===== src/rtl/soc_bus_pkg.sv =====
// Shared types and constants for the SoC memory data-port arbiter.
// Imported by the bus interface, the grant logic and the arbiter top.
package soc_bus_pkg;

  localparam int BE_W       = 4;
  localparam int DATA_W     = 32;
  localparam int MAX_ADDR_W = 32;

  typedef struct packed {
    logic                  we;
    logic [BE_W-1:0]       be;
    logic [MAX_ADDR_W-1:0] addr;
    logic [DATA_W-1:0]     wdata;
  } bus_cmd_t;

  typedef enum logic [1:0] {
    IDLE,
    ISSUE,
    WAIT,
    RESP
  } arb_state_e;

endpackage


===== src/rtl/soc_mem_if.sv =====
// Single-beat memory bus: command towards the slave, response back.
// The mem_* modports omit err, which only exists on the master ports.
interface soc_mem_if #(
  parameter int ADDR_W = 32
);
  import soc_bus_pkg::*;

  logic              req;
  logic              we;
  logic [BE_W-1:0]   be;
  logic [ADDR_W-1:0] addr;
  logic [DATA_W-1:0] wdata;
  logic [DATA_W-1:0] rdata;
  logic              ack;
  logic              err;

  modport master (
    output req, we, be, addr, wdata,
    input  rdata, ack, err
  );

  modport slave (
    input  req, we, be, addr, wdata,
    output rdata, ack, err
  );

  modport mem_master (
    output req, we, be, addr, wdata,
    input  rdata, ack
  );

  modport mem_slave (
    input  req, we, be, addr, wdata,
    output rdata, ack
  );

endinterface


===== src/rtl/soc_rr_arbiter2.sv =====
// Two-request round-robin grant decision with a last-grant register.
// Purely combinational grant; last grant moves only on the update strobe.
module soc_rr_arbiter2 (
  input  logic       clk,
  input  logic       rst_n,
  input  logic [1:0] req,
  input  logic       update,
  input  logic       served,
  output logic       valid,
  output logic       grant
);

  logic last;

  always_ff @(posedge clk or negedge rst_n) begin
    if (!rst_n) begin
      last <= 1'b1;
    end else if (update) begin
      last <= served;
    end
  end

  always_comb begin
    valid = |req;
    grant = 1'b0;
    unique case (1'b1)
      (req == 2'b11): grant = ~last;
      (req == 2'b10): grant = 1'b1;
      default:        grant = 1'b0;
    endcase
  end

endmodule


===== src/rtl/soc_mem_arbiter.sv =====
// Two-master to one-slave arbiter for the SoC memory data port.
// One transaction at a time: IDLE -> ISSUE -> WAIT -> RESP.
module soc_mem_arbiter
  import soc_bus_pkg::*;
#(
  parameter int ADDR_W         = 32,
  parameter int TIMEOUT_CYCLES = 16,
  parameter int TO_W           = $clog2(TIMEOUT_CYCLES + 1)
) (
  input  logic          clk_i,
  input  logic          rst_n_i,
  soc_mem_if.slave      m0,
  soc_mem_if.slave      m1,
  soc_mem_if.mem_master s
);

  arb_state_e        state;
  bus_cmd_t          cmd;
  bus_cmd_t          cmd0;
  bus_cmd_t          cmd1;
  logic              gnt;
  logic [TO_W-1:0]   cnt;
  logic              s_req;
  logic [1:0]        ack;
  logic [1:0]        err;
  logic [DATA_W-1:0] rdata0;
  logic [DATA_W-1:0] rdata1;
  logic              arb_valid;
  logic              arb_grant;

  assign cmd0 = '{
    we:    m0.we,
    be:    m0.be,
    addr:  MAX_ADDR_W'(m0.addr),
    wdata: m0.wdata
  };

  assign cmd1 = '{
    we:    m1.we,
    be:    m1.be,
    addr:  MAX_ADDR_W'(m1.addr),
    wdata: m1.wdata
  };

  soc_rr_arbiter2 u_rr (
    .clk    (clk_i),
    .rst_n  (rst_n_i),
    .req    ({m1.req, m0.req}),
    .update (state == RESP),
    .served (gnt),
    .valid  (arb_valid),
    .grant  (arb_grant)
  );

  always_ff @(posedge clk_i or negedge rst_n_i) begin
    if (!rst_n_i) begin
      state  <= IDLE;
      cmd    <= '0;
      gnt    <= 1'b0;
      cnt    <= '0;
      s_req  <= 1'b0;
      ack    <= '0;
      err    <= '0;
      rdata0 <= '0;
      rdata1 <= '0;
    end else begin
      unique case (state)
        IDLE: begin
          if (arb_valid) begin
            cmd   <= arb_grant ? cmd1 : cmd0;
            gnt   <= arb_grant;
            s_req <= 1'b1;
            state <= ISSUE;
          end
        end
        ISSUE: begin
          s_req <= 1'b0;
          cnt   <= '0;
          state <= WAIT;
        end
        WAIT: begin
          if (s.ack) begin
            ack[gnt] <= 1'b1;
            err[gnt] <= 1'b0;
            if (gnt) rdata1 <= s.rdata;
            else     rdata0 <= s.rdata;
            state <= RESP;
          end else if (cnt == TO_W'(TIMEOUT_CYCLES - 1)) begin
            // watchdog: answer with an error and zero data
            ack[gnt] <= 1'b1;
            err[gnt] <= 1'b1;
            if (gnt) rdata1 <= '0;
            else     rdata0 <= '0;
            state <= RESP;
          end else begin
            cnt <= cnt + 1'b1;
          end
        end
        RESP: begin
          ack   <= '0;
          err   <= '0;
          state <= IDLE;
        end
        default: state <= IDLE;
      endcase
    end
  end

  assign m0.ack   = ack[0];
  assign m0.err   = err[0];
  assign m0.rdata = rdata0;
  assign m1.ack   = ack[1];
  assign m1.err   = err[1];
  assign m1.rdata = rdata1;

  assign s.req   = s_req;
  assign s.we    = cmd.we;
  assign s.be    = cmd.be;
  assign s.addr  = cmd.addr[ADDR_W-1:0];
  assign s.wdata = cmd.wdata;

endmodule

===== src/flat_wrapper.sv =====
// flat-port wrapper written by rule: the top's interface ports become plain ports
module soc_mem_arbiter_flat import soc_bus_pkg::*;
#(
  parameter int ADDR_W         = 32,
  parameter int TIMEOUT_CYCLES = 16,
  parameter int TO_W           = $clog2(TIMEOUT_CYCLES + 1)
)
  (clk_i, rst_n_i, m0_req, m0_we, m0_be, m0_addr, m0_wdata, m0_rdata, m0_ack, m0_err, m1_req, m1_we, m1_be, m1_addr, m1_wdata, m1_rdata, m1_ack, m1_err, s_req, s_we, s_be, s_addr, s_wdata, s_rdata, s_ack);
  soc_mem_if #(.ADDR_W(ADDR_W)) m0_i ();
  soc_mem_if #(.ADDR_W(ADDR_W)) m1_i ();
  soc_mem_if #(.ADDR_W(ADDR_W)) s_i ();
  input  logic clk_i;
  input  logic rst_n_i;
  input wire logic [$bits(m0_i.req)-1:0] m0_req;
  input wire logic [$bits(m0_i.we)-1:0] m0_we;
  input wire logic [$bits(m0_i.be)-1:0] m0_be;
  input wire logic [$bits(m0_i.addr)-1:0] m0_addr;
  input wire logic [$bits(m0_i.wdata)-1:0] m0_wdata;
  output wire logic [$bits(m0_i.rdata)-1:0] m0_rdata;
  output wire logic [$bits(m0_i.ack)-1:0] m0_ack;
  output wire logic [$bits(m0_i.err)-1:0] m0_err;
  input wire logic [$bits(m1_i.req)-1:0] m1_req;
  input wire logic [$bits(m1_i.we)-1:0] m1_we;
  input wire logic [$bits(m1_i.be)-1:0] m1_be;
  input wire logic [$bits(m1_i.addr)-1:0] m1_addr;
  input wire logic [$bits(m1_i.wdata)-1:0] m1_wdata;
  output wire logic [$bits(m1_i.rdata)-1:0] m1_rdata;
  output wire logic [$bits(m1_i.ack)-1:0] m1_ack;
  output wire logic [$bits(m1_i.err)-1:0] m1_err;
  output wire logic [$bits(s_i.req)-1:0] s_req;
  output wire logic [$bits(s_i.we)-1:0] s_we;
  output wire logic [$bits(s_i.be)-1:0] s_be;
  output wire logic [$bits(s_i.addr)-1:0] s_addr;
  output wire logic [$bits(s_i.wdata)-1:0] s_wdata;
  input wire logic [$bits(s_i.rdata)-1:0] s_rdata;
  input wire logic [$bits(s_i.ack)-1:0] s_ack;
  assign m0_i.req = m0_req;
  assign m0_i.we = m0_we;
  assign m0_i.be = m0_be;
  assign m0_i.addr = m0_addr;
  assign m0_i.wdata = m0_wdata;
  assign m0_rdata = m0_i.rdata;
  assign m0_ack = m0_i.ack;
  assign m0_err = m0_i.err;
  assign m1_i.req = m1_req;
  assign m1_i.we = m1_we;
  assign m1_i.be = m1_be;
  assign m1_i.addr = m1_addr;
  assign m1_i.wdata = m1_wdata;
  assign m1_rdata = m1_i.rdata;
  assign m1_ack = m1_i.ack;
  assign m1_err = m1_i.err;
  assign s_req = s_i.req;
  assign s_we = s_i.we;
  assign s_be = s_i.be;
  assign s_addr = s_i.addr;
  assign s_wdata = s_i.wdata;
  assign s_i.rdata = s_rdata;
  assign s_i.ack = s_ack;
  soc_mem_arbiter #(.ADDR_W(ADDR_W), .TIMEOUT_CYCLES(TIMEOUT_CYCLES), .TO_W(TO_W)) u_core (.clk_i(clk_i), .rst_n_i(rst_n_i), .m0(m0_i), .m1(m1_i), .s(s_i));
endmodule

===== config.mk =====
export PLATFORM = ihp-sg13g2
export DESIGN_NAME = soc_mem_arbiter_flat
export DESIGN_NICKNAME = d
export VERILOG_FILES = /design/src/rtl/soc_bus_pkg.sv /design/src/rtl/soc_mem_if.sv /design/src/rtl/soc_rr_arbiter2.sv /design/src/rtl/soc_mem_arbiter.sv /design/src/flat_wrapper.sv
export SDC_FILE = /design/constraint.sdc
export NUM_CORES = 1
export LEC_CHECK = 0
export ABC_AREA = 1
export BUFFER_PORTS_ARGS = -buffer_cell sg13g2_buf_2
export CAP_MARGIN = 20
export CORE_MARGIN = 35
export CORE_UTILIZATION = 54
export DETAILED_ROUTE_END_ITERATION = 6
export HOLD_SLACK_MARGIN = 0.03
export PLACE_DENSITY = 0.88
export SETUP_SLACK_MARGIN = 0.2
export SKIP_CTS_REPAIR_TIMING = 1
export SYNTH_ARGS = -nofsm -noshare
export SYNTH_HDL_FRONTEND = slang
export SYNTH_SLANG_ARGS = --single-unit

===== constraint.sdc =====
create_clock -name clk_i -period 2.74 [get_ports clk_i]
set_input_delay 0.274 -clock clk_i [delete_from_list [all_inputs] [get_ports clk_i]]
set_output_delay 0.274 -clock clk_i [all_outputs]
set_load 0.05 [all_outputs]

==> run metrics, run 1 <==
outcome=finished with violations; failing checks=max-fanout violations; initial antenna violation count=0; Syn Area/Cell=16.8 sq um; routed wl Metal3=19100 um; Routed WL=39000 um; drt pass-1 iters=5; most common cell after layout, fill and taps aside=buf_2; worst-margin pin slew=0.453 ns; htree depth=5; Routed WL per cell=33.2 um; synth top area cells=dfrbpq_1 (57%), nand2_1 (9.4%), a22oi_1 (6.0%); Critical Path RT=2.98 ns; global-route wire length before repair=55200 um; PwrDens=654 mW/mm^2; area of the multi-input gates=0.00427 sq mm; # diodes=0; number of global-route vias before repair=7038; most frequent cells in the layout=buf_2 (312), nand2_1 (165), dfrbpq_1 (147); Mapped Cells=756; Critical Path End Type=flop; DRC Markers=0; Hold Fails Final Rpt=0; vias per cell=5.99; port bufs=312; dominant cell type by area after synthesis=dfrbpq_1; post-synthesis sequential area ratio=56.8%; Vias=7034; RSZ-0062 raised after global routing=no; #FFs+latches synth=147; fraction of layout cells with a size suffix above 1=36.3%; final slew viol count=0; fin crit share=59.2%; CTS sink cnt=147; Skew-Pair Late Insertion Delay=0.37 ns; Layout area overhead=34.8%; I/O pins=313; Placer Congestion=0.639; Tap Count=0; Syn Nets=931; Worst Skew=0.00412 ns; die area=0.0498 sq mm; worst vdd ir=21000 uV; Layout fillers=888; Yosys top cell area share=56.8%; grt total ovfl=0; crit path launch type=flop; Worst Reg-to-Reg Cells=9; Post-Syn Area=0.0127 sq mm; All-Layer GR Usage=9.95%; Worst EP arrival=1.87 ns; Initial Utilization=56.2%; critical path class=flop to flop; DRT iter0 DRCs=421; clock-pin slew on the worst setup and hold paths=0.03 ns; die width=223 um; max-fanout violation count=1; WL Metal2=18400 um; CP Max Fanout=8; worst min-delay path class=primary input to flop; Max Cap Viol=0; Slew Limit Headroom=82.0%; CTS tree=built; Routed Metal4 length=1430 um; core area=0.0226 sq mm; Finish-stage setup viols=0; hold path depth=3; yosys warns=1; CTS max path bufs=3; Final TNS setup=0 ns; die height=223 um; crit path time final=1.62 ns; register area=0.00720 sq mm; TritonCTS Buffers=49; FP Rows=39; Static Leak=498 nW; Final ANT Viol Nets=0; final-stage net count=1338; dpl hpwl=31800 um; Util after Layout=75.7%; Netlist cell types=21; Root Buffer=buf_8; largest net degree at the start of global routing=17; Max Freq=616 MHz
[power by group]
group          total, mW  internal [mW]  switching [mW]
clock               2.50           1.74           0.759
combinational       4.02           1.11            2.91
sequential          4.65           4.25           0.400
total               11.2           7.11            4.07
[through the flow]
step | instances | instance area [sq um] | power (mW) | hold slack, ns | worst slack [ns]
after floorplan | 756 | 12700 | 7.34 | 0.270 | 1.74
after CTS | 1174 | 17100 | 11.2 | 0.0530 | 1.12
after global placement | 1112 | 15500 | 8.53 | 0.273 | 1.18
after global routing | 1174 | 17100 | 11.6 | 0.0536 | 0.976
after detailed placement | 1112 | 15500 | 8.65 | 0.276 | 1.12
final | 1174 | 17100 | 11.2 | 0.0804 | 1.12
[logic make-up after synthesis]
logic type      share of synthesized area (%)
buf+inv                                  9.53
flops                                    56.8
compound gates                           11.8
simple gates                             21.9
[routing by layer]
metal / GRT usage (%) / part of all wire (%)
Metal2: 22.7 / 47
Metal3: 17.5 / 49
Metal5: 0 / 0.054
Metal4: 0.0509 / 3.7
[critical path, stage by stage, from the launching register on]
cell      delay (ns)
dfrbpq_1        0.23
nand2_2         0.08
nor2b_2         0.09
nand3_1         0.18
nand2_2         0.06
nand3_1         0.23
buf_1           0.25
buf_1           0.24
nand2_2         0.07
nand2_1         0.06
[worst paths after layout]
kind / to / from / slack (ns)
setup / recovery: u_core.m0.rdata[19]$_DFFE_PN0P_ / u_core.cnt[0]$_DFFE_PN0P_ / 1.12
hold / removal: u_core.s.wdata[6]$_DFFE_PN0P_ / m1_wdata[6] / 0.08
setup reg to reg: u_core.m0.rdata[19]$_DFFE_PN0P_ / u_core.cnt[0]$_DFFE_PN0P_ / 1.12
hold reg to reg: u_core.m0.rdata[6]$_DFFE_PN0P_ / u_core.m0.rdata[6]$_DFFE_PN0P_ / 0.29
max in group asynchronous: u_core.m1.rdata[1]$_DFFE_PN0P_ / rst_n_i / 1.83
min in group asynchronous: u_core.s.addr[24]$_DFFE_PN0P_ / rst_n_i / 0.14
[synth_stat cells]
library cell and count:
nand3_1 11, nand2_1 165, nor3_1 2, nor2b_2 1, buf_1 33, nor2_1 5, buf_4 4, nand2b_1 2
buf_8 1, buf_16 6, a21oi_1 73, dfrbpq_1 147, buf_2 19, o21ai_1 8, nand2_2 62, nor2_2 1
nand4_1 64, a22oi_1 70, inv_1 80, inv_2 1, nor2b_1 1
[registers in the layout (all words and copies together) (netlist names), 2 cells and up]
register / flops
u_core.s.wdata: 32
u_core.m0.rdata: 32
u_core.state: 2
u_core.m1.rdata: 32
u_core.err: 2
u_core.s.addr: 32
u_core.s.be: 4
u_core.ack: 2
u_core.cnt: 5
[final cells by class]
type | count | share of cell area [%]
Clock buffer | 49 | 8.80
Clock inverter | 13 | 0.414
Inverter | 81 | 2.59
Multi-Input combinational cell | 465 | 25.0
Sequential cell | 147 | 42.1
Timing Repair Buffer | 419 | 21.1
Note: power is estimated with default switching activity, not from simulation.
==> run 2, diff against run 1 <==
--- a/config.mk
+++ b/config.mk
@@ -9,10 +9,10 @@
 export BUFFER_PORTS_ARGS = -buffer_cell sg13g2_buf_2
 export CAP_MARGIN = 20
 export CORE_MARGIN = 35
-export CORE_UTILIZATION = 54
+export CORE_UTILIZATION = 50
 export DETAILED_ROUTE_END_ITERATION = 6
 export HOLD_SLACK_MARGIN = 0.03
-export PLACE_DENSITY = 0.88
+export PLACE_DENSITY = 0.83
 export SETUP_SLACK_MARGIN = 0.2
 export SKIP_CTS_REPAIR_TIMING = 1
 export SYNTH_ARGS = -nofsm -noshare
==> constraint.sdc (replaced) <==
create_clock -name clk_i -period 1.55 [get_ports clk_i]
set_input_delay 0.155 -clock clk_i [delete_from_list [all_inputs] [get_ports clk_i]]
set_output_delay 0.155 -clock clk_i [all_outputs]
set_load 0.05 [all_outputs]
==> run metrics, run 2 (synthesis results as in run 1) <==
outcome=finished with violations; failing checks=max-fanout violations; drt pass-1 iters=5; DRC Markers=0; Final TNS setup=0 ns; fraction of layout cells with a size suffix above 1=32.7%; die height=229 um; FP Rows=41; most frequent cells in the layout=buf_2 (324), nand2_1 (165), dlygate4sd3_1 (165); CP max-delay cell=dfrbpq_1; die area=0.0526 sq mm; Vias=8841; flop-to-flop setup slack=0.16 ns; All-Layer GR Usage=9.46%; Hold Fails Final Rpt=0; critical path's largest stage delay=0.23 ns; final slew viol count=0; CTS max path bufs=3; number of global-route vias before repair=6961; Final ANT Viol Nets=0; Worst EP arrival=1.60 ns; most common cell after layout, fill and taps aside=buf_2; RSZ-0062 raised after global routing=yes; routed wl Metal3=23800 um; Tap Count=0; reg2reg end=u_core.s.wdata[15]$_DFFE_PN0P_; worst r2r src=u_core.state[0]$_DFFE_PN0P_; Max Freq=720 MHz; TritonCTS Buffers=49; Max Cap Viol=0; Fin Hold WS=0.0237 ns; Routed Metal4 length=4680 um; Routed WL=51300 um; htree depth=5; Routed WL per cell=37.8 um; fin crit share=89.5%; hold path depth=3; Worst Skew=0.0103 ns; Critical Path End Type=flop; port bufs=312; clock-pin slew on the worst setup and hold paths=0.03 ns; dpl hpwl=31800 um; final total power=20.7 mW; Slew Limit Headroom=87.2%; max-fanout violation count=1; critical path class=flop to flop; worst min-delay path class=primary input to flop; DRT iter0 DRCs=923; Static Leak=526 nW; WHS Endpoint=u_core.s.addr[16]$_DFFE_PN0P_; crit path launch type=flop; global-route wire length before repair=54000 um; Placer Congestion=0.642; Critical Path RT=1.76 ns; worst path cell trace=nor2_1 -> o21ai_1 -> buf_2 -> buf_1 -> buf_1 -> a21oi_1 -> a22oi_1; final instance area=0.0200 sq mm; Root Buffer=buf_8; crit path time final=1.39 ns; CP Max Fanout=8; vias per cell=6.51; CTS sink cnt=147; CTS tree=built; Layout area overhead=57.7%; core area=0.0246 sq mm; largest net degree at the start of global routing=17; die width=229 um; worst-margin pin slew=0.322 ns; initial antenna violation count=0; Post-Layout Cell Count=1358; WL Metal2=22600 um; I/O pins=313; PwrDens=1040 mW/mm^2; Worst Reg-to-Reg Cells=7; Initial Utilization=51.5%; critical hold path startpoint=m0_addr[16]; grt total ovfl=0; Finish-stage setup viols=0; worst vdd ir=11900 uV; # diodes=0; DP Area=0.0157 sq mm; most numerous cell on the critical path=buf_1; final-stage net count=1522; Skew-Pair Late Insertion Delay=0.38 ns; Placed Cells incl. Taps=1127
==> run 2: cell types whose count changed in the layout (fill, tap and decap cells not counted) <==
cell	before	now
buf_1	107	108
dlygate4sd3_1	0	165
buf_2	312	324
buf_8	33	34
buf_4	0	5
==> run 2: worst max-delay path by stage <==
stage          slack, ns                        start                               to
5_1_grt             0.12  u_core.state[1]$_DFFE_PN0P_   u_core.s.wdata[15]$_DFFE_PN0P_
2_1_floorplan       0.55    u_core.cnt[0]$_DFFE_PN0P_  u_core.m0.rdata[10]$_DFFE_PN0P_
6_report            0.16  u_core.state[0]$_DFFE_PN0P_   u_core.s.wdata[15]$_DFFE_PN0P_
4_1_cts             0.14  u_core.state[1]$_DFFE_PN0P_  u_core.m1.rdata[17]$_DFFE_PN0P_
3_5_place_dp        0.21  u_core.state[1]$_DFFE_PN0P_  u_core.m1.rdata[17]$_DFFE_PN0P_
3_3_place_gp        0.29                       m0_req    u_core.s.addr[22]$_DFFE_PN0P_
==> run 2: routing by layer <==
metal   vias to the layer above  track usage [%]  share of wire, %
Metal2                     4203             20.9                44
Metal4                       39           0.0662               9.1
Metal5                        -                0              0.47
Metal3                      748             17.2                46
Metal1                     3851                -                 -
==> run 2: layout make-up <==
cell class	count	area, sq um
Clock inverter	13	70.8
Sequential cell	147	7200
Multi-Input combinational cell	465	4270
Inverter	81	443
Timing Repair Buffer	603	6510
Clock buffer	49	1500
Fill cell	771	4620
==> run 2: power by group <==
group / switching (mW) / internal (mW)
clock: 1.44 / 3.09
combinational: 5.53 / 2.29
sequential: 0.853 / 7.52
==> run 2: critical path, delay by kind of cell (launching register included) <==
kind	cells	cell delay, ns
AO/OA/AOI/OAI	3	0.35
buffers and inverters	3	0.58
flip-flops	1	0.23
AND/OR/NAND/NOR	1	0.07
==> run 2: stage by stage <==
step / setup slack (ns) / utilization, %
after detailed placement: 0.208 / 63.7
after global placement: 0.290 / 63.7
final: 0.162 / 81.2
after floorplan: 0.550 / -
after global routing: 0.116 / 81.2
after CTS: 0.143 / 70.1
==> run 3, diff against run 2 <==
--- a/config.mk
+++ b/config.mk
@@ -9,10 +9,9 @@
 export BUFFER_PORTS_ARGS = -buffer_cell sg13g2_buf_2
 export CAP_MARGIN = 20
 export CORE_MARGIN = 35
-export CORE_UTILIZATION = 50
+export CORE_UTILIZATION = 35
 export DETAILED_ROUTE_END_ITERATION = 6
 export HOLD_SLACK_MARGIN = 0.03
-export PLACE_DENSITY = 0.83
 export SETUP_SLACK_MARGIN = 0.2
 export SKIP_CTS_REPAIR_TIMING = 1
 export SYNTH_ARGS = -nofsm -noshare
==> run metrics, run 3 (synthesis results as in run 1) <==
outcome=finished with violations; failing checks=max-fanout violations; critical path class=primary input to flop; I/O pins=313; Worst Skew=0.0108 ns; dpl hpwl=33100 um; Final TNS setup=0 ns; worst r2r src=u_core.cnt[0]$_DFFE_PN0P_; Finish-stage setup viols=0; Max Cap Viol=0; area of the multi-input gates=0.00427 sq mm; fin crit share=81.9%; worst vdd ir=25700 uV; core area=0.0352 sq mm; fraction of layout cells with a size suffix above 1=33.0%; clock-pin slew on the worst setup and hold paths=0.03 ns; CTS tree=built; crit path launch type=primary input; DRC Markers=0; WHS Endpoint=u_core.s.addr[21]$_DFFE_PN0P_; Vias=8154; global-route wire length before repair=56100 um; Placed Cells incl. Taps=1132; Critical Path RT=1.77 ns; vias per cell=6.01; worst min-delay path class=primary input to flop; final-stage net count=1520; CP max-delay cell=dlygate4sd3_1; Worst Reg-to-Reg Cells=9; most frequent cells in the layout=buf_2 (325), nand2_1 (165), dlygate4sd3_1 (162); flop-to-flop setup slack=0.29 ns; CP Max Fanout=8; critical path's largest stage delay=0.38 ns; htree depth=5; final total power=20.4 mW; CTS max path bufs=3; RSZ-0062 raised after global routing=no; die area=0.0678 sq mm; Routed Metal4 length=2240 um; max-fanout violation count=1; port bufs=312; critical hold path startpoint=m0_addr[21]; largest net degree at the start of global routing=17; Static Leak=1150 nW; Worst EP arrival=1.49 ns; PwrDens=1020 mW/mm^2; Root Buffer=buf_8; CTS sink cnt=147; Slew Limit Headroom=88.9%; hold path depth=3; die height=260 um; Tap Count=0; All-Layer GR Usage=7.48%; worst-margin pin slew=0.278 ns; routed wl Metal3=22400 um; Layout fillers=1793; initial antenna violation count=0; drt pass-1 iters=5; crit path time final=1.27 ns; reg2reg end=u_core.m0.rdata[7]$_DFFE_PN0P_; DRT iter0 DRCs=776; final slew viol count=0; most common cell after layout, fill and taps aside=buf_2; Final ANT Viol Nets=0; Max Freq=788 MHz; Post-Layout Cell Count=1356; Placer Congestion=0.639; die width=260 um; Critical Path End Type=flop; Layout area overhead=57.6%; WL Metal2=22800 um; Skew-Pair Late Insertion Delay=0.37 ns; number of global-route vias before repair=7183; register area=0.00720 sq mm; most numerous cell on the critical path=buf_2; # diodes=0; TritonCTS Buffers=49; grt total ovfl=0; Initial Utilization=36.0%; Hold Fails Final Rpt=0; Routed WL per cell=35.0 um; worst path cell trace=dlygate4sd3_1 -> buf_2 -> o21ai_1 -> buf_8 -> buf_2 -> buf_1 -> a21oi_1 -> a22oi_1; Routed WL=47500 um; FP Rows=49
==> run 3: cell type report <==
type | count | share of cell area, %
Inverter | 81 | 2.21
Clock inverter | 13 | 0.354
Clock buffer | 49 | 7.53
Timing Repair Buffer | 601 | 32.5
Multi-Input combinational cell | 465 | 21.4
Sequential cell | 147 | 36.0
==> run 3: how the worst max path moves through the flow <==
stage	cells after the start	end	slack [ns]	start
3_3_place_gp	8	u_core.s.addr[18]$_DFFE_PN0P_	0.30	m0_req
6_report	8	u_core.s.addr[6]$_DFFE_PN0P_	0.28	m1_req
5_1_grt	9	u_core.m1.rdata[25]$_DFFE_PN0P_	0.20	u_core.cnt[0]$_DFFE_PN0P_
3_5_place_dp	8	u_core.s.addr[16]$_DFFE_PN0P_	0.26	m0_req
4_1_cts	9	u_core.m1.rdata[23]$_DFFE_PN0P_	0.27	u_core.cnt[0]$_DFFE_PN0P_
2_1_floorplan	9	u_core.m0.rdata[10]$_DFFE_PN0P_	0.55	u_core.cnt[0]$_DFFE_PN0P_
==> run 3: metal layers <==
| metal | vias up | GRT usage, % | part of all wire (%) |
|---|---|---|---|
| Metal5 | - | 0 | 0.20 |
| Metal4 | 20 | 0 | 4.7 |
| Metal3 | 394 | 13.9 | 47 |
| Metal2 | 3884 | 16.2 | 48 |
| Metal1 | 3856 | - | - |
==> run 3: stage by stage <==
step	worst slack, ns	hold slack (ns)	instance area, sq um	utilization (%)
6_report	0.281	0.0162	20000	56.8
5_1_grt	0.202	0.0301	20000	56.8
2_1_floorplan	0.550	0.252	12700	-
3_5_place_dp	0.255	0.278	15800	44.8
3_3_place_gp	0.302	0.275	15800	44.8
4_1_cts	0.271	-0.0626	17300	49.2
==> run 3: worst max-delay path, delay by kind of cell <==
family / cells / cell delay (ns)
buf+inv: 5 / 0.91
compound gates: 3 / 0.42
==> run 3: power breakdown <==
part | total [mW] | switching [mW] | internal [mW]
combinational | 7.63 | 5.34 | 2.29
sequential | 8.26 | 0.749 | 7.52
clock | 4.47 | 1.39 | 3.08
total | 20.4 | 7.48 | 12.9
